Note: the PDK is modified. The flow below ran on IHP SG13G2 with a modified .lib file, in which the cells' delays, pin capacitances and power were randomly rescaled. The results are therefore not those of the original IHP SG13G2. The other PDK files (.lef, .gds, wire RC) are unchanged.

$ cat config.mk
export PLATFORM = ihp-sg13g2
export DESIGN_NAME = serial_addsub
export DESIGN_NICKNAME = d
export VERILOG_FILES = /design/src/rtl/serial_addsub.sv
export SDC_FILE = /design/constraint.sdc
export NUM_CORES = 1
export LEC_CHECK = 0
export ABC_CLOCK_PERIOD_IN_PS = 2600
export BUFFER_PORTS_ARGS = -buffer_cell sg13g2_buf_2
export CAP_MARGIN = 20
export CORE_MARGIN = 20
export CORE_UTILIZATION = 37
export CTS_BUF_LIST = sg13g2_buf_16
export DETAILED_ROUTE_END_ITERATION = 12
export LIB_FILES = /design/modified/sg13g2_stdcell_typ_1p20V_25C.lib
export SETUP_SLACK_MARGIN = 0.1
export SYNTH_ARGS = -nofsm -noshare
export SYNTH_HDL_FRONTEND = slang
export SYNTH_SLANG_ARGS = --single-unit
$ cat constraint.sdc
create_clock -name clk -period 2.6 [get_ports clk]
set_input_delay 0 -clock clk [delete_from_list [all_inputs] [get_ports clk]]
set_output_delay 0 -clock clk [all_outputs]
set_load 0.01 [all_outputs]
$ cat src/rtl/serial_addsub.sv
// -----------------------------------------------------------------------------
// serial_addsub
// Multi-cycle adder/subtractor. The WIDTH-bit operands are processed DIGIT bits
// per clock, least significant digit first. The carry (add) or borrow (sub)
// ripples from one digit to the next through a register.
//
// Ports
//   clk        rising-edge clock
//   rst_n      synchronous active-low reset
//   in_valid   operands/mode valid (only sampled in IDLE)
//   in_ready   block can accept operands (1 only in IDLE)
//   a, b       operands (minuend/subtrahend or addends)
//   sub        1 = subtract, 0 = add
//   cbin       carry-in (add) or borrow-in (sub)
//   out_valid  result valid (1 only in DONE)
//   out_ready  consumer accepts result
//   result     sum or difference, modulo 2^WIDTH
//   cbout      carry-out (add) or borrow-out (sub)
//   overflow   two's-complement signed overflow
//
// All outputs come straight from registers.
// -----------------------------------------------------------------------------
module serial_addsub #(
    parameter int WIDTH = 32,
    parameter int DIGIT = 4
) (
    input  logic             clk,
    input  logic             rst_n,
    input  logic             in_valid,
    output logic             in_ready,
    input  logic [WIDTH-1:0] a,
    input  logic [WIDTH-1:0] b,
    input  logic             sub,
    input  logic             cbin,
    output logic             out_valid,
    input  logic             out_ready,
    output logic [WIDTH-1:0] result,
    output logic             cbout,
    output logic             overflow
);

    // Reject illegal parameter combinations at elaboration time.
    if ((WIDTH < 1) || (DIGIT < 1) || (DIGIT > WIDTH) || ((WIDTH % DIGIT) != 0)) begin : g_bad_params
        $error("serial_addsub: illegal WIDTH/DIGIT combination");
    end

    localparam int N  = WIDTH / DIGIT;
    localparam int CW = (N > 1) ? $clog2(N) : 1;
    localparam logic [CW-1:0] LAST_DIGIT = CW'(N - 1);

    typedef enum logic [1:0] {
        S_IDLE = 2'd0,
        S_RUN  = 2'd1,
        S_DONE = 2'd2
    } state_t;

    state_t             r_state;
    state_t             w_state_next;
    logic [CW-1:0]      r_cnt;
    logic [WIDTH-1:0]   r_a;
    logic [WIDTH-1:0]   r_b;
    logic               r_sub;
    logic               r_cb;
    logic [WIDTH-1:0]   r_result;
    logic               r_cbout;
    logic               r_ovf;
    logic               r_in_ready;
    logic               r_out_valid;

    logic [DIGIT-1:0]   w_a_dig;
    logic [DIGIT-1:0]   w_b_dig;
    logic [DIGIT-1:0]   w_dig;
    logic               w_cout;
    logic               w_ovf;
    logic               w_last;

    assign w_last = (r_cnt == LAST_DIGIT);

    // Select the operand digit addressed by the digit counter.
    always_comb begin
        w_a_dig = {DIGIT{1'b0}};
        w_b_dig = {DIGIT{1'b0}};
        for (int k = 0; k < N; k++) begin
            w_a_dig = (r_cnt == CW'(k)) ? r_a[k*DIGIT +: DIGIT] : w_a_dig;
            w_b_dig = (r_cnt == CW'(k)) ? r_b[k*DIGIT +: DIGIT] : w_b_dig;
        end
    end

    // Ripple DIGIT full-adder / full-subtractor cells starting from the
    // registered carry/borrow; the sum/difference bit is the same XOR either way.
    always_comb begin
        logic w_c;
        w_c   = r_cb;
        w_dig = {DIGIT{1'b0}};
        for (int i = 0; i < DIGIT; i++) begin
            w_dig[i] = w_a_dig[i] ^ w_b_dig[i] ^ w_c;
            if (r_sub) begin
                w_c = (~w_a_dig[i] & (w_b_dig[i] ^ w_c)) | (w_b_dig[i] & w_c);
            end else begin
                w_c = (w_a_dig[i] & w_b_dig[i]) | (w_c & (w_a_dig[i] ^ w_b_dig[i]));
            end
        end
        w_cout = w_c;
    end

    // Signed overflow; only meaningful on the last digit, where w_dig's top
    // bit is the result MSB.
    always_comb begin
        if (r_sub) begin
            w_ovf = (r_a[WIDTH-1] != r_b[WIDTH-1]) && (w_dig[DIGIT-1] != r_a[WIDTH-1]);
        end else begin
            w_ovf = (r_a[WIDTH-1] == r_b[WIDTH-1]) && (w_dig[DIGIT-1] != r_a[WIDTH-1]);
        end
    end

    // Next-state logic for the IDLE -> RUN -> DONE handshake sequence.
    always_comb begin
        w_state_next = r_state;
        case (r_state)
            S_IDLE:  w_state_next = in_valid  ? S_RUN  : S_IDLE;
            S_RUN:   w_state_next = w_last    ? S_DONE : S_RUN;
            S_DONE:  w_state_next = out_ready ? S_IDLE : S_DONE;
            default: w_state_next = S_IDLE;
        endcase
    end

    // State register plus registered handshake flags derived from next state.
    always_ff @(posedge clk) begin
        if (!rst_n) begin
            r_state     <= S_IDLE;
            r_in_ready  <= 1'b1;
            r_out_valid <= 1'b0;
        end else begin
            r_state     <= w_state_next;
            r_in_ready  <= (w_state_next == S_IDLE);
            r_out_valid <= (w_state_next == S_DONE);
        end
    end

    // Datapath: operand capture, digit write-back, carry ripple and flags.
    always_ff @(posedge clk) begin
        if (!rst_n) begin
            r_cnt    <= {CW{1'b0}};
            r_a      <= {WIDTH{1'b0}};
            r_b      <= {WIDTH{1'b0}};
            r_sub    <= 1'b0;
            r_cb     <= 1'b0;
            r_result <= {WIDTH{1'b0}};
            r_cbout  <= 1'b0;
            r_ovf    <= 1'b0;
        end else begin
            case (r_state)
                S_IDLE: begin
                    if (in_valid) begin
                        r_a   <= a;
                        r_b   <= b;
                        r_sub <= sub;
                        r_cb  <= cbin;
                        r_cnt <= {CW{1'b0}};
                    end
                end
                S_RUN: begin
                    for (int k = 0; k < N; k++) begin
                        if (r_cnt == CW'(k)) begin
                            r_result[k*DIGIT +: DIGIT] <= w_dig;
                        end
                    end
                    r_cb <= w_cout;
                    if (w_last) begin
                        r_cnt   <= {CW{1'b0}};
                        r_cbout <= w_cout;
                        r_ovf   <= w_ovf;
                    end else begin
                        r_cnt   <= r_cnt + CW'(1);
                    end
                end
                default: begin
                    // DONE holds everything stable until the consumer takes it.
                end
            endcase
        end
    end

    assign in_ready  = r_in_ready;
    assign out_valid = r_out_valid;
    assign result    = r_result;
    assign cbout     = r_cbout;
    assign overflow  = r_ovf;

endmodule

$ cat ihp-sg13g2_excerpts/config.mk
# From ihp-sg13g2/config.mk (excerpt)
# A value set with ?= is a default, which the design's own settings replace.
export DONT_USE_CELLS += \
sg13g2_lgcp_1 \
sg13g2_sighold \
sg13g2_slgcp_1 \
sg13g2_dfrbp_2
export IO_PLACER_V ?= Metal2
export IO_PLACER_H ?= Metal3
export MIN_ROUTING_LAYER    ?= Metal2
export MAX_ROUTING_LAYER    ?= Metal5
$ cat ihp-sg13g2_excerpts/tech.lef
# From ihp-sg13g2/lef/sg13g2_tech.lef (excerpt)
LAYER Metal2
  TYPE ROUTING ;
  DIRECTION VERTICAL ;
  PITCH 0.48 ;
  WIDTH 0.20 ;
END Metal2
LAYER Metal3
  TYPE ROUTING ;
  DIRECTION HORIZONTAL ;
  PITCH 0.42 ;
  WIDTH 0.20 ;
END Metal3
LAYER Metal4
  TYPE ROUTING ;
  DIRECTION VERTICAL ;
  PITCH 0.48 ;
  WIDTH 0.20 ;
END Metal4
LAYER Metal5
  TYPE ROUTING ;
  DIRECTION HORIZONTAL ;
  PITCH 0.42 ;
  WIDTH 0.20 ;
END Metal5
# From ihp-sg13g2/lef/sg13g2_stdcell.lef (excerpt)
SITE CoreSite
  CLASS CORE ;
  SIZE 0.48 BY 3.78 ;
END CoreSite
$ cat ihp-sg13g2_excerpts/setRC.tcl
# From ihp-sg13g2/setRC.tcl (excerpt)
# Resistance in kohm and capacitance in pF, per um of wire. Final timing uses extracted values instead.
set_layer_rc -layer Metal2 -resistance 2.53519E-03 -capacitance 1.69121E-04
set_layer_rc -layer Metal3 -resistance 1.54329E-03 -capacitance 1.82832E-04
set_layer_rc -layer Metal4 -resistance 6.31424E-04 -capacitance 1.66454E-04
set_layer_rc -layer Metal5 -resistance 6.84051E-04 -capacitance 8.57431E-05
set_wire_rc -signal -resistance 2.07259E-03 -capacitance 1.73072E-04
set_wire_rc -clock -resistance 2.48603E-03 -capacitance 1.44812E-04
$ cat ihp-sg13g2_excerpts/modified/cells.lib
/* modified .lib: these are not the original PDK's values */
/* Excerpt of the modified library that the flow read. Cells: for some kinds of gate, the type with
   the most instances after synthesis (run 1). It also covers part of the worst setup path after
   layout (run 1). Some of that path's arcs have their delay table, with only the index points near
   the path's slews and loads. Where several tables fit an arc's edges, the slowest sets its delay;
   tables that set no delay on this path are left out. The other tables are samples, cut to their
   first index points. Everything else is left out. */
/* /design/modified/sg13g2_stdcell_typ_1p20V_25C.lib (modified) */
library (sg13g2_stdcell_typ_1p20V_25C) {
  delay_model : table_lookup;
  capacitive_load_unit (1,pf);
  leakage_power_unit : "1pW";
  time_unit : "1ns";
  voltage_unit : "1V";
  input_threshold_pct_fall : 50;
  input_threshold_pct_rise : 50;
  nom_voltage : 1.2;
  output_threshold_pct_fall : 50;
  output_threshold_pct_rise : 50;
  slew_lower_threshold_pct_fall : 20;
  slew_lower_threshold_pct_rise : 20;
  slew_upper_threshold_pct_fall : 80;
  slew_upper_threshold_pct_rise : 80;
  power_lut_template (POWER_7x7ds1) {
    variable_1 : input_transition_time;
    variable_2 : total_output_net_capacitance;
  }
  lu_table_template (TIMING_DELAY_7x7ds1) {
    variable_1 : input_net_transition;
    variable_2 : total_output_net_capacitance;
  }
  power_lut_template (passive_POWER_7x1ds1) {
    variable_1 : input_transition_time;
  }
  cell (sg13g2_a21oi_1) {
    area : 9.072;
    cell_leakage_power : 192.321;
    pin (Y) {
      direction : "output";
      function : "!((A1*A2)+B1)";
      timing () {
        related_pin : "A2";
        timing_sense : negative_unate;
        timing_type : combinational;
        cell_rise (TIMING_DELAY_7x7ds1) {
          index_1 ("0.0186, 0.0966");
          index_2 ("0.001, 0.0234");
          values ( \
            "0.0637368, 0.216283", \
            "0.0964244, 0.254779" \
          );
        }
      }
      internal_power () {
        related_pin : "B1";
        rise_power (POWER_7x7ds1) {
          index_1 ("0.0186, 0.0966, 0.174");
          index_2 ("0.001, 0.0234");
          values ( \
            "0.00242526, 0.00290915", \
            "0.00236097, 0.00264001", \
            "0.00252751, 0.00255723" \
          );
        }
      }
    }
    pin (A1) {
      direction : "input";
      capacitance : 0.00265225;
    }
    pin (A2) {
      direction : "input";
      capacitance : 0.00268355;
    }
    pin (B1) {
      direction : "input";
      capacitance : 0.0025329;
    }
  }
  cell (sg13g2_and2_1) {
    area : 9.072;
    cell_leakage_power : 181.645;
    pin (X) {
      direction : "output";
      function : "(A*B)";
    }
    pin (A) {
      direction : "input";
      capacitance : 0.0029748;
    }
    pin (B) {
      direction : "input";
      capacitance : 0.00296726;
    }
  }
  cell (sg13g2_and4_2) {
    area : 16.3296;
    pin (X) {
      direction : "output";
      function : "(A*B*C*D)";
      timing () {
        related_pin : "A";
        timing_sense : positive_unate;
        timing_type : combinational;
        cell_rise (TIMING_DELAY_7x7ds1) {
          index_1 ("0.0186, 0.0966");
          index_2 ("0.001, 0.0468");
          values ( \
            "0.239014, 0.406185", \
            "0.2927, 0.460238" \
          );
        }
      }
    }
    pin (A) {
      direction : "input";
      capacitance : 0.00277719;
    }
    pin (B) {
      direction : "input";
      capacitance : 0.00291632;
    }
    pin (C) {
      direction : "input";
      capacitance : 0.00291376;
    }
    pin (D) {
      direction : "input";
      capacitance : 0.00292161;
    }
  }
  cell (sg13g2_buf_1) {
    area : 7.2576;
    cell_leakage_power : 126.865;
    pin (X) {
      direction : "output";
      function : "A";
    }
    pin (A) {
      direction : "input";
      capacitance : 0.002535;
    }
  }
  cell (sg13g2_buf_2) {
    area : 9.072;
    pin (X) {
      direction : "output";
      function : "A";
      timing () {
        related_pin : "A";
        timing_sense : positive_unate;
        timing_type : combinational;
        cell_rise (TIMING_DELAY_7x7ds1) {
          index_1 ("0.0966, 0.174, 0.3294");
          index_2 ("0.001, 0.0468");
          values ( \
            "0.102859, 0.181195", \
            "0.129506, 0.209472", \
            "0.168071, 0.252689" \
          );
        }
      }
    }
    pin (A) {
      direction : "input";
      capacitance : 0.00293357;
    }
  }
  cell (sg13g2_dfrbpq_1) {
    area : 48.9888;
    cell_leakage_power : 704.512;
    pin (Q) {
      direction : "output";
      function : "IQ";
    }
    pin (CLK) {
      direction : "input";
      capacitance : 0.00252041;
      internal_power () {
        rise_power (passive_POWER_7x1ds1) {
          index_1 ("0.0186, 0.0966");
          values ( \
            "0.0109363, 0.0105539" \
          );
        }
      }
    }
    pin (D) {
      direction : "input";
      capacitance : 0.00129185;
    }
    pin (RESET_B) {
      direction : "input";
      capacitance : 0.00462886;
    }
    ff (IQ,IQN) {
      clear : "RESET_B'";
      clocked_on : "CLK";
      next_state : "D";
    }
  }
  cell (sg13g2_dfrbpq_2) {
    area : 50.8032;
    pin (Q) {
      direction : "output";
      function : "IQ";
      timing () {
        related_pin : "CLK";
        timing_sense : non_unate;
        timing_type : rising_edge;
        cell_rise (TIMING_DELAY_7x7ds1) {
          index_1 ("0.0186, 0.0966");
          index_2 ("0.001, 0.0468, 0.078");
          values ( \
            "0.216048, 0.308626, 0.364817", \
            "0.264486, 0.357053, 0.413201" \
          );
        }
      }
    }
    pin (CLK) {
      direction : "input";
      capacitance : 0.00252894;
    }
    pin (D) {
      direction : "input";
      capacitance : 0.00129518;
    }
    pin (RESET_B) {
      direction : "input";
      capacitance : 0.00466896;
    }
    ff (IQ,IQN) {
      clear : "RESET_B'";
      clocked_on : "CLK";
      next_state : "D";
    }
  }
  cell (sg13g2_inv_1) {
    area : 5.4432;
    cell_leakage_power : 91.3546;
    pin (Y) {
      direction : "output";
      function : "!(A)";
      timing () {
        related_pin : "A";
        timing_sense : negative_unate;
        timing_type : combinational;
        cell_rise (TIMING_DELAY_7x7ds1) {
          index_1 ("0.0186, 0.0966, 0.174");
          index_2 ("0.001, 0.0234, 0.039");
          values ( \
            "0.0226212, 0.0933866, 0.140951", \
            "0.0438167, 0.140117, 0.189576", \
            "0.0544052, 0.177133, 0.232361" \
          );
        }
      }
    }
    pin (A) {
      direction : "input";
      capacitance : 0.00249468;
    }
  }
  cell (sg13g2_mux2_1) {
    area : 18.144;
    cell_leakage_power : 206.925;
    pin (X) {
      direction : "output";
      function : "(!S*A0)+(S*A1)";
      timing () {
        related_pin : "S";
        timing_sense : negative_unate;
        timing_type : combinational;
        when : "(A0 * !A1)";
        cell_fall (TIMING_DELAY_7x7ds1) {
          index_1 ("0.0186, 0.0966, 0.174");
          index_2 ("0.001, 0.0234");
          values ( \
            "0.171873, 0.253808", \
            "0.21327, 0.295116", \
            "0.23965, 0.32135" \
          );
        }
      }
    }
    pin (A0) {
      direction : "input";
      capacitance : 0.00283616;
    }
    pin (A1) {
      direction : "input";
      capacitance : 0.0029423;
    }
    pin (S) {
      direction : "input";
      capacitance : 0.00515132;
    }
  }
  cell (sg13g2_nand2_1) {
    area : 7.2576;
    cell_leakage_power : 135.68;
    pin (Y) {
      direction : "output";
      function : "!(A*B)";
      timing () {
        related_pin : "A";
        timing_sense : negative_unate;
        timing_type : combinational;
        cell_rise (TIMING_DELAY_7x7ds1) {
          index_1 ("0.0186, 0.0966, 0.174");
          index_2 ("0.001, 0.0234, 0.039");
          values ( \
            "0.0331683, 0.126816, 0.18994", \
            "0.0638102, 0.189089, 0.254465", \
            "0.0791018, 0.23843, 0.311614" \
          );
        }
      }
      internal_power () {
        related_pin : "B";
        rise_power (POWER_7x7ds1) {
          index_1 ("0.0186, 0.0966, 0.174");
          index_2 ("0.001, 0.0234, 0.039");
          values ( \
            "0.00166879, 0.00179501, 0.0017739", \
            "0.00153828, 0.00167855, 0.001683", \
            "0.00163781, 0.0016258, 0.00165754" \
          );
        }
      }
    }
    pin (A) {
      direction : "input";
      capacitance : 0.00294365;
    }
    pin (B) {
      direction : "input";
      capacitance : 0.00303768;
    }
  }
  cell (sg13g2_nor2_1) {
    area : 7.2576;
    cell_leakage_power : 92.8743;
    pin (Y) {
      direction : "output";
      function : "!(A+B)";
    }
    pin (A) {
      direction : "input";
      capacitance : 0.00255417;
    }
    pin (B) {
      direction : "input";
      capacitance : 0.00245201;
    }
  }
  cell (sg13g2_nor4_2) {
    area : 21.7728;
    pin (Y) {
      direction : "output";
      function : "!(A+B+C+D)";
      timing () {
        related_pin : "C";
        timing_sense : negative_unate;
        timing_type : combinational;
        cell_rise (TIMING_DELAY_7x7ds1) {
          index_1 ("0.0186, 0.0966");
          index_2 ("0.001, 0.0468");
          values ( \
            "0.107043, 0.428812", \
            "0.134743, 0.459376" \
          );
        }
      }
    }
    pin (A) {
      direction : "input";
      capacitance : 0.00483746;
    }
    pin (B) {
      direction : "input";
      capacitance : 0.00480241;
    }
    pin (C) {
      direction : "input";
      capacitance : 0.00476453;
    }
    pin (D) {
      direction : "input";
      capacitance : 0.00464853;
    }
  }
  cell (sg13g2_o21ai_1) {
    area : 9.072;
    cell_leakage_power : 154.501;
    pin (Y) {
      direction : "output";
      function : "!((A1+A2)*B1)";
      timing () {
        related_pin : "A1";
        timing_sense : negative_unate;
        timing_type : combinational;
        cell_rise (TIMING_DELAY_7x7ds1) {
          index_1 ("0.0186, 0.0966");
          index_2 ("0.001, 0.0234, 0.039");
          values ( \
            "0.0942465, 0.315314, 0.466687", \
            "0.134441, 0.361005, 0.512778" \
          );
        }
      }
    }
    pin (A1) {
      direction : "input";
      capacitance : 0.00401214;
    }
    pin (A2) {
      direction : "input";
      capacitance : 0.00397531;
    }
    pin (B1) {
      direction : "input";
      capacitance : 0.00381946;
    }
  }
  cell (sg13g2_or2_1) {
    area : 9.072;
    cell_leakage_power : 117.193;
    pin (X) {
      direction : "output";
      function : "(A+B)";
    }
    pin (A) {
      direction : "input";
      capacitance : 0.00234531;
    }
    pin (B) {
      direction : "input";
      capacitance : 0.00218226;
    }
  }
  cell (sg13g2_or2_2) {
    area : 10.8864;
    pin (X) {
      direction : "output";
      function : "(A+B)";
      timing () {
        related_pin : "A";
        timing_sense : positive_unate;
        timing_type : combinational;
        cell_rise (TIMING_DELAY_7x7ds1) {
          index_1 ("0.0966, 0.174");
          index_2 ("0.001, 0.0468, 0.078");
          values ( \
            "0.190295, 0.31768, 0.394481", \
            "0.240244, 0.3714, 0.448075" \
          );
        }
      }
    }
    pin (A) {
      direction : "input";
      capacitance : 0.00233329;
    }
    pin (B) {
      direction : "input";
      capacitance : 0.00216945;
    }
  }
  cell (sg13g2_tiehi) {
    area : 7.2576;
    cell_leakage_power : 103.358;
    pin (L_HI) {
      direction : "output";
      function : "1";
    }
  }
  cell (sg13g2_xnor2_1) {
    area : 14.5152;
    cell_leakage_power : 251.249;
    pin (Y) {
      direction : "output";
      function : "!(A^B)";
      timing () {
        related_pin : "B";
        timing_sense : positive_unate;
        timing_type : combinational;
        when : "A";
        cell_rise (TIMING_DELAY_7x7ds1) {
          index_1 ("0.0186, 0.0966");
          index_2 ("0.001, 0.0234, 0.039");
          values ( \
            "0.103469, 0.205042, 0.27011", \
            "0.152503, 0.256366, 0.322039" \
          );
        }
      }
    }
    pin (A) {
      direction : "input";
      capacitance : 0.00489096;
    }
    pin (B) {
      direction : "input";
      capacitance : 0.00442683;
    }
  }
}
# results with the modified .lib
; Yosys cells after proc, flatten, opt, wreduce, memory -nomap -nowiden
; Cells that the tools add are included.
[totals]
reg_bits = 107
latchBits = 0
ram_bits = 0
romBits = 0
out_inout_bits = 36
n_memories = 0
[classes]
addsub = 1
multipliers = 0
div_mod_pow = 0
magnitude_cmp = 0
n_eq_ne = 14
n_shift = 0
mux = 30
n_bitwise = 40
n_reduce_logical = 16
[ops]
columns = cell, n
row1 = 2-to-1 mux 4 bit, 16
row2 = AND reduction 2 bit, 10
row3 = bitwise AND 1 bit, 16
row4 = equality test 3 bit (second input constant), 4
row5 = bitwise XOR 1 bit, 12
row6 = OR 1 bit, 8
row7 = 2-to-1 mux 1 bit, 7
row8 = equality test 3 x 2 -> 1 bit (second input constant), 2
row9 = 2-to-1 mux 3 bit, 2
row10 = case mux 2 bit (3 select lines), 1
row11 = case mux 3 bit (2 select lines), 1
row12 = equality test 2 bit (second input constant), 2
row13 = zero test 2 bit, 2
row14 = 2-to-1 mux 2 bit, 2
row15 = NOT 1 bit, 4
row16 = adder 3 x 1 -> 3 bit (second input constant), 1
row17 = equality test 3 x 1 -> 1 bit (second input constant), 1
row18 = zero test 3 bit, 1
row19 = equality test 2 x 1 -> 1 bit (second input constant), 1
row20 = logical AND 1 bit, 2
row21 = != test 1 bit, 2
row22 = != test 2 bit (second input constant), 1
row23 = case mux 1 bit (2 select lines), 1
row24 = nonzero test 2 bit, 1
row25 = equality test 1 bit, 1

; Depth between registers and ports, before layout
; Gate-level depths: netlist (run 1).
[logic_depth]
ltp_word = 26
mapped_depth = 14
ltp_nobuf = 10

; Worst setup path after synthesis (run 1)
; OpenSTA, ideal clock, no wires.
[synth_timing]
path_kind = flip-flop to flip-flop
from = register r_cnt[1]
to = register r_ovf, in the netlist overflow
setup_time_ns = 0.163
t_arrival_ns = 2.531
required_time_ns = 2.437
setup_slack_ns = -0.094
stages_incl_launch_ff = 13
n_path_buf = 2
synth_period_minus_slack_ns = 2.694
cell_sequence = dfrbpq_1 buf_16 mux2_1 a22oi_1 and4_2 xnor2_1 or2_2 and4_2 nor4_1 nor4_1 buf_2 mux2_1 a21oi_1
[synth_via]
elab_chain_cells = 25
[synth_lines]
columns = element, line
row1 = from (decl), 59  ; logic [CW-1:0] r_cnt;
row2 = from (signal assigned), 143  ; r_cnt <= {CW{1'b0}};
row3 = from (signal assigned), 159  ; r_cnt <= {CW{1'b0}};
row4 = from (signal assigned), 170  ; r_cnt <= {CW{1'b0}};
row5 = zero test 3 bit, "84, 85"
row6 = "2-to-1 mux 4 bit, on equally long branches (8 in series)", "84, 85"
row7 = bitwise XOR 1 bit (tied with other cells), 100  ; w_c = (w_a_dig[i] & w_b_dig[i]) | (w_c & (w_a_dig[i] ^ w_b_dig[i]));
row8 = "bitwise AND 1 bit, on equally long branches", "100, 98"
row9 = "OR 1 bit, on equally long branches", "100, 98"
row10 = 2-to-1 mux 1 bit, 97  ; if (r_sub) begin
row11 = bitwise XOR 1 bit, 98  ; w_c = (~w_a_dig[i] & (w_b_dig[i] ^ w_c)) | (w_b_dig[i] & w_c);
row12 = bitwise AND 1 bit, 98
row13 = [2 not listed], n/a
row14 = bitwise XOR 1 bit, 98
row15 = bitwise AND 1 bit, 98
row16 = OR 1 bit, 98
row17 = 2-to-1 mux 1 bit, 97
row18 = bitwise XOR 1 bit, 96  ; w_dig[i] = w_a_dig[i] ^ w_b_dig[i] ^ w_c;
row19 = != test 1 bit, "110, 112"
row20 = "logical AND 1 bit, on equally long branches", "112, 110"
row21 = 2-to-1 mux 1 bit, 109  ; if (r_sub) begin
row22 = to (signal assigned), 172  ; r_ovf <= w_ovf;
row23 = to (decl), 66  ; logic r_ovf;
; Several ways; a longest one is shown, not always the timed one.
; A chain may end at the register's enable or synchronous reset.

; Worst setup path in the final report (run 1)
; Ends and elaborated chain as after synthesis.

; The excerpt's cells in the synthesized netlist (run 1)
[synth_cell_usage]
columns = cell, n, area_um2
row1 = dfrbpq_1, 106, 5192.8
row2 = a21oi_1, 101, 916.3
row3 = nand2_1, 82, 595.1
row4 = nor2_1, 44, 319.3
row5 = buf_1, 36, 261.3
row6 = mux2_1, 18, 326.6
row7 = o21ai_1, 13, 117.9
row8 = and2_1, 10, 90.7
row9 = inv_1, 9, 49.0
row10 = xnor2_1, 7, 101.6
row11 = buf_2, 4, 36.3
row12 = and4_2, 3, 49.0
row13 = or2_1, 3, 27.2
row14 = or2_2, 1, 10.9
row15 = tiehi, 1, 7.3
row16 = other types (21), 198, 2087.5
row17 = total, 636, 10188.8

; Cell delays on the worst setup path of the routed design (run 1)
; Loads are pin plus wire capacitance. Wire resistance can move a delay away from a plain table lookup.
[layout_path_start]
path_kind = flip-flop to flip-flop
launch_clk_at_ns = 0.2478
[layout_arcs]
columns = cell, arc, edges, wire_delay_in_ns, input_transition_ns, load_cap_pF, cell_delay_ns
row1 = dfrbpq_2, CLK -> Q, rise -> rise, 0.0000, 0.0276, 0.0417, 0.3036
row2 = mux2_1, S -> X, rise -> fall, 0.0004, 0.1217, 0.0044, 0.2343
row3 = a22oi_1, A1 -> Y, fall -> rise, 0.0000, 0.0487, 0.0094, 0.1334
row4 = and4_2, C -> X, rise -> rise, 0.0001, 0.1348, 0.0094, 0.3748
row5 = xnor2_1, B -> Y, rise -> rise, 0.0001, 0.0909, 0.0062, 0.1731
row6 = or2_2, A -> X, rise -> rise, 0.0000, 0.1398, 0.0072, 0.2356
row7 = and4_2, A -> X, rise -> rise, 0.0001, 0.0584, 0.0174, 0.3263
row8 = nor4_2, A -> Y, rise -> fall, 0.0002, 0.1146, 0.0053, 0.0856
row9 = nor4_2, C -> Y, fall -> rise, 0.0000, 0.0546, 0.0038, 0.1396
row10 = buf_2, A -> X, rise -> rise, 0.0000, 0.1142, 0.0171, 0.1365
row11 = mux2_1, S -> X, rise -> fall, 0.0001, 0.0525, 0.0031, 0.1975
row12 = a21oi_1, A2 -> Y, fall -> rise, 0.0000, 0.0448, 0.0016, 0.0790
[layout_capture]
t_arrival_ns = 2.6681
required_time_ns = 2.6860
setup_slack_ns = 0.0178

# results with the modified .lib
==> results.yml, run 1 <==
run_status:
  outcome: "complete, but fails checks"
  violations: "negative hold slack, max-fanout violations"
detailed_routing:
  drc_errors: 0
  vias: 5105
  wl_um: 22700
  firstDrtPassIters: 4
  drt-initial-drc-count: 232
  wl_per_cell_um: 22.9
  ant_nets: 0
  drt-vias-per-instance: 5.16
worst_hold_path:
  hold_path_class: "input pin to register"
layout:
  multi_input_area_mm2: 0.00456
  fill_cells: 1519
  synthToLayoutAreaGrowth_pct: 39.8
  drive_gt1_share_pct: 17.7
  fin_area_mm2: 0.0142
  nNetsFinal: 1047
  post-route-util_pct: 52.9
  diodes: 0
  seq_area_mm2: 0.00520
timing:
  finalSetupViolCount: 0
  min_period_ns: 2.58
  relSlewSlack_pct: 72.3
  rsz0062_at_grt: "true"
  holdWs_ns: -0.00466
  fin_skew_ns: 0.0117
  finalCritPeriodShare_pct: 99.3
  fmax_mhz: 387
  slew_violations: 0
  finalHoldViolCount: 1
  tightest_slew_ns: 0.694
  drv_fanout: 1
power_and_ir_drop:
  power.total_uw: 3690
  power.density_mw_per_mm2: 259
  vdd_ir_drop_max_uv: 4390
  p_leak_uw: 1.48
floorplan:
  nWellTaps: 0
  dieArea_mm2: 0.0424
  die_y_um: 206
  initial_utilization_pct: 37.9
  fp.dieW_um: 206
  rows: 43
  num_io_pins: 106
  core_area_mm2: 0.0269
placement:
  hpwl_um: 17300
  dpl_cell_area_mm2: 0.0121
  place.port_buffers: 105
  place_congestion: 0.517
flow_run:
  drv_cap: 0
global_routing:
  grt_util_all_layers_pct: 7.19
  antenna_found_initial: 0
  grt_pass1_vias: 5377
  grt_max_degree: 17
  grt_pass1_wl_um: 34600
  grt_overflow: 0
synth:
  synth_area_mm2: 0.0102
  ys.flop_type: "dfrbpq_1"
  yosys-top-cells-area: "dfrbpq_1, a21oi_1, nand2b_1"
  ys_ff_latch: 106
  yosysTopAreaCellShare_pct: 51.0
  synth_warnings: 1
  ys_seq_area_share_pct: 51.0
  yosysTopAreaCell: "dfrbpq_1"
  syn-mean-instance-area_um2: 16.0
  synthCells: 636
  synth_cell_type_count: 36
worst_setup_path:
  critPathKind: "register to register"
  cp.arrival_ns: 2.67
  crit_path_max_fanout: 6
  start_kind: "register"
  critPathRequiredTime_ns: 2.69
  worst_setup_path_end_kind: "register"
clock_network:
  numCtsBuffers: 17
  cts_htree_levels: 4
  ctsLongestPathBuffers: 2
  clockRootBuffer: "buf_16"
  insertion_delay_ns: 0.26
  tritoncts: "done"
  clock-sinks: 106
  path_clk_slew_ns: 0.03
==> through the flow <==
step,worst slack [ns],cells,setup TNS [ns]
after floorplan,0.0108,741,0
after global placement,0.00732,881,0
after detailed placement,-0.0399,881,-0.161
after CTS,0.0404,987,0
after global routing,-0.169,990,-2.40
final,0.0178,990,0
==> worst paths after layout <==
path              slack, ns                     end  cells past startpoint                   start
setup / recovery       0.02   overflow$_SDFFE_PN0P_                     11   r_cnt[1]$_SDFFE_PN0P_
hold / removal       -0.005    r_b[20]$_SDFFE_PN0P_                      3                   b[20]
hold reg to reg        0.40  result[5]$_SDFFE_PN0P_                      2  result[5]$_SDFFE_PN0P_
setup reg to reg       0.02   overflow$_SDFFE_PN0P_                     11   r_cnt[1]$_SDFFE_PN0P_
==> power by group <==
part	switching (µW)	internal, µW
logic	196	151
clock network	481	570
registers	29.9	2270
total	706	2990
==> layout make-up <==
type	count	share of cell area [%]
clock buffers	17	5.41
tie cells	106	5.40
multi-input cells	472	32.0
clock inverters	15	0.573
inverters	10	0.395
repair buffers	264	19.8
flip-flops and latches	106	36.5
==> cells in the mapped netlist, types with 2 or more instances <==
cell type	count
nand2_1	82
xnor2_1	7
nor4_1	6
nor2b_2	2
a21oi_1	101
a221oi_1	4
a21o_1	2
and3_1	4
dfrbpq_1	106
and2_1	10
inv_1	9
o21ai_1	13
xor2_1	4
nand2b_1	74
buf_4	2
nor3_1	16
buf_8	3
nor2b_1	31
nor2_1	44
mux2_1	18
nand4_1	7
and4_2	3
a22oi_1	22
buf_16	2
or2_1	3
buf_2	4
buf_1	36
nand3b_1	2
nor2_2	4
nand3_1	9
==> critical path, cell delays in order (launching register included) <==
cell	delay (ns)
dfrbpq_2	0.30
mux2_1	0.23
a22oi_1	0.13
and4_2	0.37
xnor2_1	0.17
or2_2	0.24
and4_2	0.33
nor4_2	0.09
nor4_2	0.14
buf_2	0.14
mux2_1	0.20
a21oi_1	0.08
==> sequential cells by signal, indices dropped and copies added, names as in the netlist, 2 cells and up <==
signal / cells
r_cnt: 3
result: 32
r_b: 32
r_a: 32
r_state: 2
==> metal layers <==
layer   track usage, %  up-vias  share of wire (%)  wire, µm
Metal3            11.8       71                 45     10200
Metal2            17.5     2215                 53     11900
Metal4          0.0742        0                2.6       601
Metal5               0        -                  0         0
Metal1               -     2819                  -         -
==> layout by cell type, fill, tap and decap left out, types with 30 or more instances in the layout <==
| cell | count |
|---|---|
| nand2_1 | 81 |
| a21oi_1 | 93 |
| dlygate4sd3_1 | 65 |
| nand2b_1 | 74 |
| nor2b_1 | 30 |
| nor2_1 | 40 |
| buf_2 | 117 |
| buf_1 | 75 |
| dfrbpq_1 | 104 |
| tiehi | 106 |
==> kinds of logic after synthesis <==
kind of cell | after synthesis | synth area share, %
compound gates | 142 | 13.3
xor+xnor | 11 | 1.57
buf+inv | 57 | 5.34
flops | 106 | 51.0
mux | 18 | 3.21
other cells | 1 | 0.0712
simple gates | 301 | 25.5
==> what timing repair did <==
| item | 4_1_cts | 5_1_grt |
|---|---|---|
| setup buffers | 9 | 3 |
| hold endpoints to repair | 68 | 0 |
| endpoints found under the setup margin | 35 | 20 |
| gates resized for setup | 10 | 18 |
| pin swaps | 8 | 15 |
| hold buffers | 65 | 0 |
Power figures use the tool's default switching activity.
==> run 2: changes to the inputs <==
--- a/config.mk
+++ b/config.mk
@@ -8,12 +8,12 @@
 export ABC_CLOCK_PERIOD_IN_PS = 2600
 export BUFFER_PORTS_ARGS = -buffer_cell sg13g2_buf_2
 export CAP_MARGIN = 20
+export CORE_ASPECT_RATIO = 0.7
 export CORE_MARGIN = 20
 export CORE_UTILIZATION = 37
 export CTS_BUF_LIST = sg13g2_buf_16
 export DETAILED_ROUTE_END_ITERATION = 12
 export LIB_FILES = /design/modified/sg13g2_stdcell_typ_1p20V_25C.lib
-export SETUP_SLACK_MARGIN = 0.1
 export SYNTH_ARGS = -nofsm -noshare
 export SYNTH_HDL_FRONTEND = slang
 export SYNTH_SLANG_ARGS = --single-unit
# results with the modified .lib
==> results.yml, run 2 (same netlist as run 1, synthesis figures left out) <==
timing:
  relSlewSlack_pct: 73.4
  fin_skew_ns: 0.00429
  rsz0062_at_grt: "true"
  drv_fanout: 1
  finalSetupViolCount: 10
  fmax_mhz: 377
  finalCritPeriodShare_pct: 102
  tightest_slew_ns: 0.667
  min_period_ns: 2.65
  layout_setup_ws_ns: -0.0531
  finalHoldViolCount: 0
  slew_violations: 0
clock_network:
  clock-sinks: 106
  tritoncts: "done"
  clockRootBuffer: "buf_16"
  cts_htree_levels: 4
  numCtsBuffers: 17
  path_clk_slew_ns: 0.03
  ctsLongestPathBuffers: 2
  insertion_delay_ns: 0.25
detailed_routing:
  wl_um: 23800
  drt-initial-drc-count: 201
  firstDrtPassIters: 4
  wl_per_cell_um: 23.9
  vias: 5190
  ant_nets: 0
  drc_errors: 0
  drt-vias-per-instance: 5.21
placement:
  place_congestion: 0.518
  place.port_buffers: 105
  hpwl_um: 18000
global_routing:
  grt_util_all_layers_pct: 7.54
  grt_overflow: 0
  grt_pass1_wl_um: 36500
  grt_pass1_vias: 5543
  antenna_found_initial: 0
  grt_max_degree: 17
layout:
  diodes: 0
  final_common_cell: "buf_2"
  post-route-util_pct: 53.0
  drive_gt1_share_pct: 16.8
  fill_cells: 1546
  nNetsFinal: 1053
  mostFrequentLayoutCells: "buf_2, tiehi, dfrbpq_1"
  synthToLayoutAreaGrowth_pct: 39.9
worst_hold_path:
  hold_end: "r_a[15]$_SDFFE_PN0P_"
  holdPathStages: 3
  hp-start: "a[15]"
  hold_path_class: "input pin to register"
worst_setup_path:
  r2r_start: "r_cnt[1]$_SDFFE_PN0P_"
  critPathRequiredTime_ns: 2.69
  timing.rr.end: "overflow$_SDFFE_PN0P_"
  start_kind: "register"
  reg2regPathDepth: 11
  crit_path_max_fanout: 7
  critPathKind: "register to register"
  reg2reg_slack_ns: -0.05
  cp.arrival_ns: 2.75
  worst_setup_path_end_kind: "register"
floorplan:
  fp.dieW_um: 238
  initial_utilization_pct: 37.9
  dieArea_mm2: 0.0426
  die_y_um: 179
  num_io_pins: 106
  core_area_mm2: 0.0269
  nWellTaps: 0
  rows: 36
run_status:
  outcome: "complete, but fails checks"
  violations: "max-fanout violations, negative setup slack"
power_and_ir_drop:
  vdd_ir_drop_max_uv: 7820
  power.density_mw_per_mm2: 262
  power.total_uw: 3730
  p_leak_uw: 1.47
flow_run:
  drv_cap: 0
run 2: timing repair:
action / in CTS / in global routing
pin swaps: 9 / 22
resized for setup: 11 / 13
hold endpoints to repair: 66 / 0
endpoints found under the setup margin: 27 / 27
setup buffers: 14 / 3
hold buffers: 64 / 0
run 2: where the power goes:
group | total, µW | internal (µW) | switching, µW
Sequential | 2300 | 2260 | 31.8
Combinational | 354 | 154 | 200
Clock | 1080 | 570 | 508
Total | 3730 | 2990 | 740
run 2: worst max-delay path by stage:
stage / slack [ns] / cells after the start / from / end
finish: -0.05 / 11 / r_cnt[1]$_SDFFE_PN0P_ / overflow$_SDFFE_PN0P_
CTS: -0.03 / 14 / r_cnt[1]$_SDFFE_PN0P_ / result[23]$_SDFFE_PN0P_
floorplan: 0.01 / 12 / r_cnt[1]$_SDFFE_PN0P_ / overflow$_SDFFE_PN0P_
detailed placement: -0.16 / 8 / r_cnt[0]$_SDFFE_PN0P_ / result[20]$_SDFFE_PN0P_
global placement: -0.09 / 12 / r_cnt[0]$_SDFFE_PN0P_ / overflow$_SDFFE_PN0P_
global route: -0.19 / 12 / r_cnt[1]$_SDFFE_PN0P_ / result[15]$_SDFFE_PN0P_
run 2: metal layers:
layer / global-route usage, % / wire [µm]
Metal3: 13.3 / 11700
Metal2: 17.3 / 11700
Metal5: 0 / 0
Metal4: 0 / 370
run 2: per-stage QoR:
step           setup TNS [ns]  instance area [µm²]  hold slack, ns  worst slack [ns]  cells
3_3_place_gp           -0.889                12100           0.219           -0.0899    887
4_1_cts               -0.0731                14200        0.000345           -0.0278    997
3_5_place_dp            -1.88                12100           0.220            -0.161    887
6_report               -0.243                14300          0.0130           -0.0531    996
5_1_grt                 -2.82                14300          0.0204            -0.192    996
2_1_floorplan               0                11000           0.113            0.0108    741
run 2: final cells by class:
cell class              instances  area [µm²]  share of cell area, %
repair buffers                270        2850                   20.0
clock buffers                  17         771                   5.41
multi-input cells             472        4520                   31.7
inverters                      10        56.2                  0.395
flip-flops and latches        106        5200                   36.5
tie cells                     106         769                   5.40
clock inverters                15        81.6                  0.573
run 2: critical path, stage by stage, from the launching register on:
cell and delay, ns:
dfrbpq_2 0.33, mux2_1 0.24, a22oi_1 0.13, and4_2 0.37, xnor2_1 0.18, or2_2 0.22
and4_2 0.34, nor4_2 0.10, nor4_2 0.15, buf_2 0.15, mux2_1 0.21, a21oi_2 0.08
==> run 3: changes to the inputs <==
--- a/config.mk
+++ b/config.mk
@@ -6,13 +6,13 @@
 export NUM_CORES = 1
 export LEC_CHECK = 0
 export ABC_CLOCK_PERIOD_IN_PS = 2600
-export BUFFER_PORTS_ARGS = -buffer_cell sg13g2_buf_2
 export CAP_MARGIN = 20
 export CORE_ASPECT_RATIO = 0.7
 export CORE_MARGIN = 20
 export CORE_UTILIZATION = 37
 export CTS_BUF_LIST = sg13g2_buf_16
 export DETAILED_ROUTE_END_ITERATION = 12
+export DONT_BUFFER_PORTS = 1
 export LIB_FILES = /design/modified/sg13g2_stdcell_typ_1p20V_25C.lib
 export SYNTH_ARGS = -nofsm -noshare
 export SYNTH_HDL_FRONTEND = slang
# results with the modified .lib
==> results.yml, run 3 (same netlist as run 1, synthesis figures left out) <==
global_routing:
  grt_overflow: 0
  grt_pass1_wl_um: 34800
  grt_max_degree: 17
  grt_util_all_layers_pct: 7.31
  antenna_found_initial: 0
  grt_pass1_vias: 5012
clock_network:
  cts_htree_levels: 4
  ctsLongestPathBuffers: 2
  insertion_delay_ns: 0.25
  clock-sinks: 106
  clockRootBuffer: "buf_16"
  numCtsBuffers: 17
  tritoncts: "done"
  path_clk_slew_ns: 0.03
timing:
  rsz0062_at_grt: "true"
  tightest_slew_ns: 0.520
  fin_skew_ns: 0.00546
  finalSetupViolCount: 11
  layout_setup_ws_ns: -0.0665
  fmax_mhz: 375
  finalHoldViolCount: 0
  finalCritPeriodShare_pct: 103
  min_period_ns: 2.67
  slew_violations: 0
  drv_fanout: 1
  relSlewSlack_pct: 79.3
floorplan:
  num_io_pins: 106
  initial_utilization_pct: 37.9
  rows: 36
  die_y_um: 179
  core_area_mm2: 0.0269
  dieArea_mm2: 0.0426
  nWellTaps: 0
  fp.dieW_um: 238
layout:
  multi_input_area_mm2: 0.00451
  final_common_cell: "tiehi"
  mostFrequentLayoutCells: "tiehi, dfrbpq_1, a21oi_1"
  seq_area_mm2: 0.00520
  synthToLayoutAreaGrowth_pct: 30.6
  diodes: 0
  fill_cells: 1575
  nNetsFinal: 943
  drive_gt1_share_pct: 7.22
placement:
  place.port_buffers: 0
  hpwl_um: 17900
  place_congestion: 0.527
  dpl_worst_slack_ns: -0.0579
worst_hold_path:
  hold_path_class: "input pin to register"
  hp-start: "rst_n"
worst_setup_path:
  worst_setup_path_end_kind: "register"
  cpPeakStageDelay_ns: 0.37
  slowest_stage: "and4_2"
  worstPathBufferInverterCount: 1
  crit_path_max_fanout: 5
  critPathKind: "register to register"
  cp.arrival_ns: 2.76
  critPathRequiredTime_ns: 2.69
  startpoint: "r_cnt[1]$_SDFFE_PN0P_"
  r2r_start: "r_cnt[1]$_SDFFE_PN0P_"
  critical_path.top_delay_family: "simple AND/OR/NAND/NOR gates"
  start_kind: "register"
  critical_path.cell_chain: "mux2_1, a22oi_1, and4_2, xnor2_1, or2_2, and4_2, nor4_2, nor4_2, buf_2, mux2_1, a21oi_1"
detailed_routing:
  vias: 4846
  firstDrtPassIters: 4
  drt-initial-drc-count: 239
  drt-vias-per-instance: 5.47
  drc_errors: 0
  wl_um: 23200
  ant_nets: 0
  wl_per_cell_um: 26.1
power_and_ir_drop:
  vdd_ir_drop_max_uv: 13700
  power.total_uw: 3690
  p_leak_uw: 1.57
  power.density_mw_per_mm2: 278
run_status:
  violations: "max-fanout violations, negative setup slack"
  outcome: "complete, but fails checks"
flow_run:
  drv_cap: 0
-- run 3: cell count changes in the layout (fill, tap and decap cells not counted), moves of 2 or more --
| cell | delta |
|---|---|
| buf_2 | -103 |
| nor2_2 | -2 |
| nor2_1 | +2 |
| buf_1 | -12 |
| dlygate4sd3_1 | +4 |
-- run 3: area by class of cell --
type / count / area share [%]
Clock buffer: 17 / 5.79
Clock inverter: 15 / 0.613
Timing Repair Buffer: 160 / 14.4
Tie cell: 106 / 5.78
Sequential cell: 106 / 39.1
Inverter: 10 / 0.423
Multi-Input combinational cell: 472 / 33.9
-- run 3: worst paths after layout --
path / endpoint / slack, ns / cells after the start
max reg2reg: overflow$_SDFFE_PN0P_ / -0.07 / 11
min: result[30]$_SDFFE_PN0P_ / 0.04 / 2
max: overflow$_SDFFE_PN0P_ / -0.07 / 11
min reg2reg: r_a[16]$_SDFFE_PN0P_ / 0.41 / 2
-- run 3: layer usage --
layer	wire, µm	track usage (%)
Metal2	11200	16.3
Metal3	11500	13.3
Metal4	406	0
Metal5	9	0
-- run 3: power breakdown --
part / internal, µW / total, µW / switching, µW
registers: 2260 / 2300 / 34.0
clock network: 570 / 1070 / 496
logic: 138 / 327 / 189
total: 2970 / 3690 / 719
-- run 3: metrics by stage --
stage	util, %	hold WS, ns	area, µm²	TNS [ns]	instances
finish	49.5	0.0409	13300	-0.345	886
global route	49.5	0.0497	13300	-3.13	886
CTS	49.0	0.00705	13200	-0.0163	881
detailed placement	41.6	0.126	11200	-0.348	780
global placement	41.6	0.125	11200	-0.0139	780
floorplan	-	0.113	11000	0	741
-- run 3: repair_timing --
action                                  4_1_cts  5_1_grt
pin swaps                                     4       22
gates resized for setup                       2       18
endpoints found under the setup margin       22       21
hold endpoints to repair                     69        0
hold buffers                                 68        0
setup buffers                                 1        5
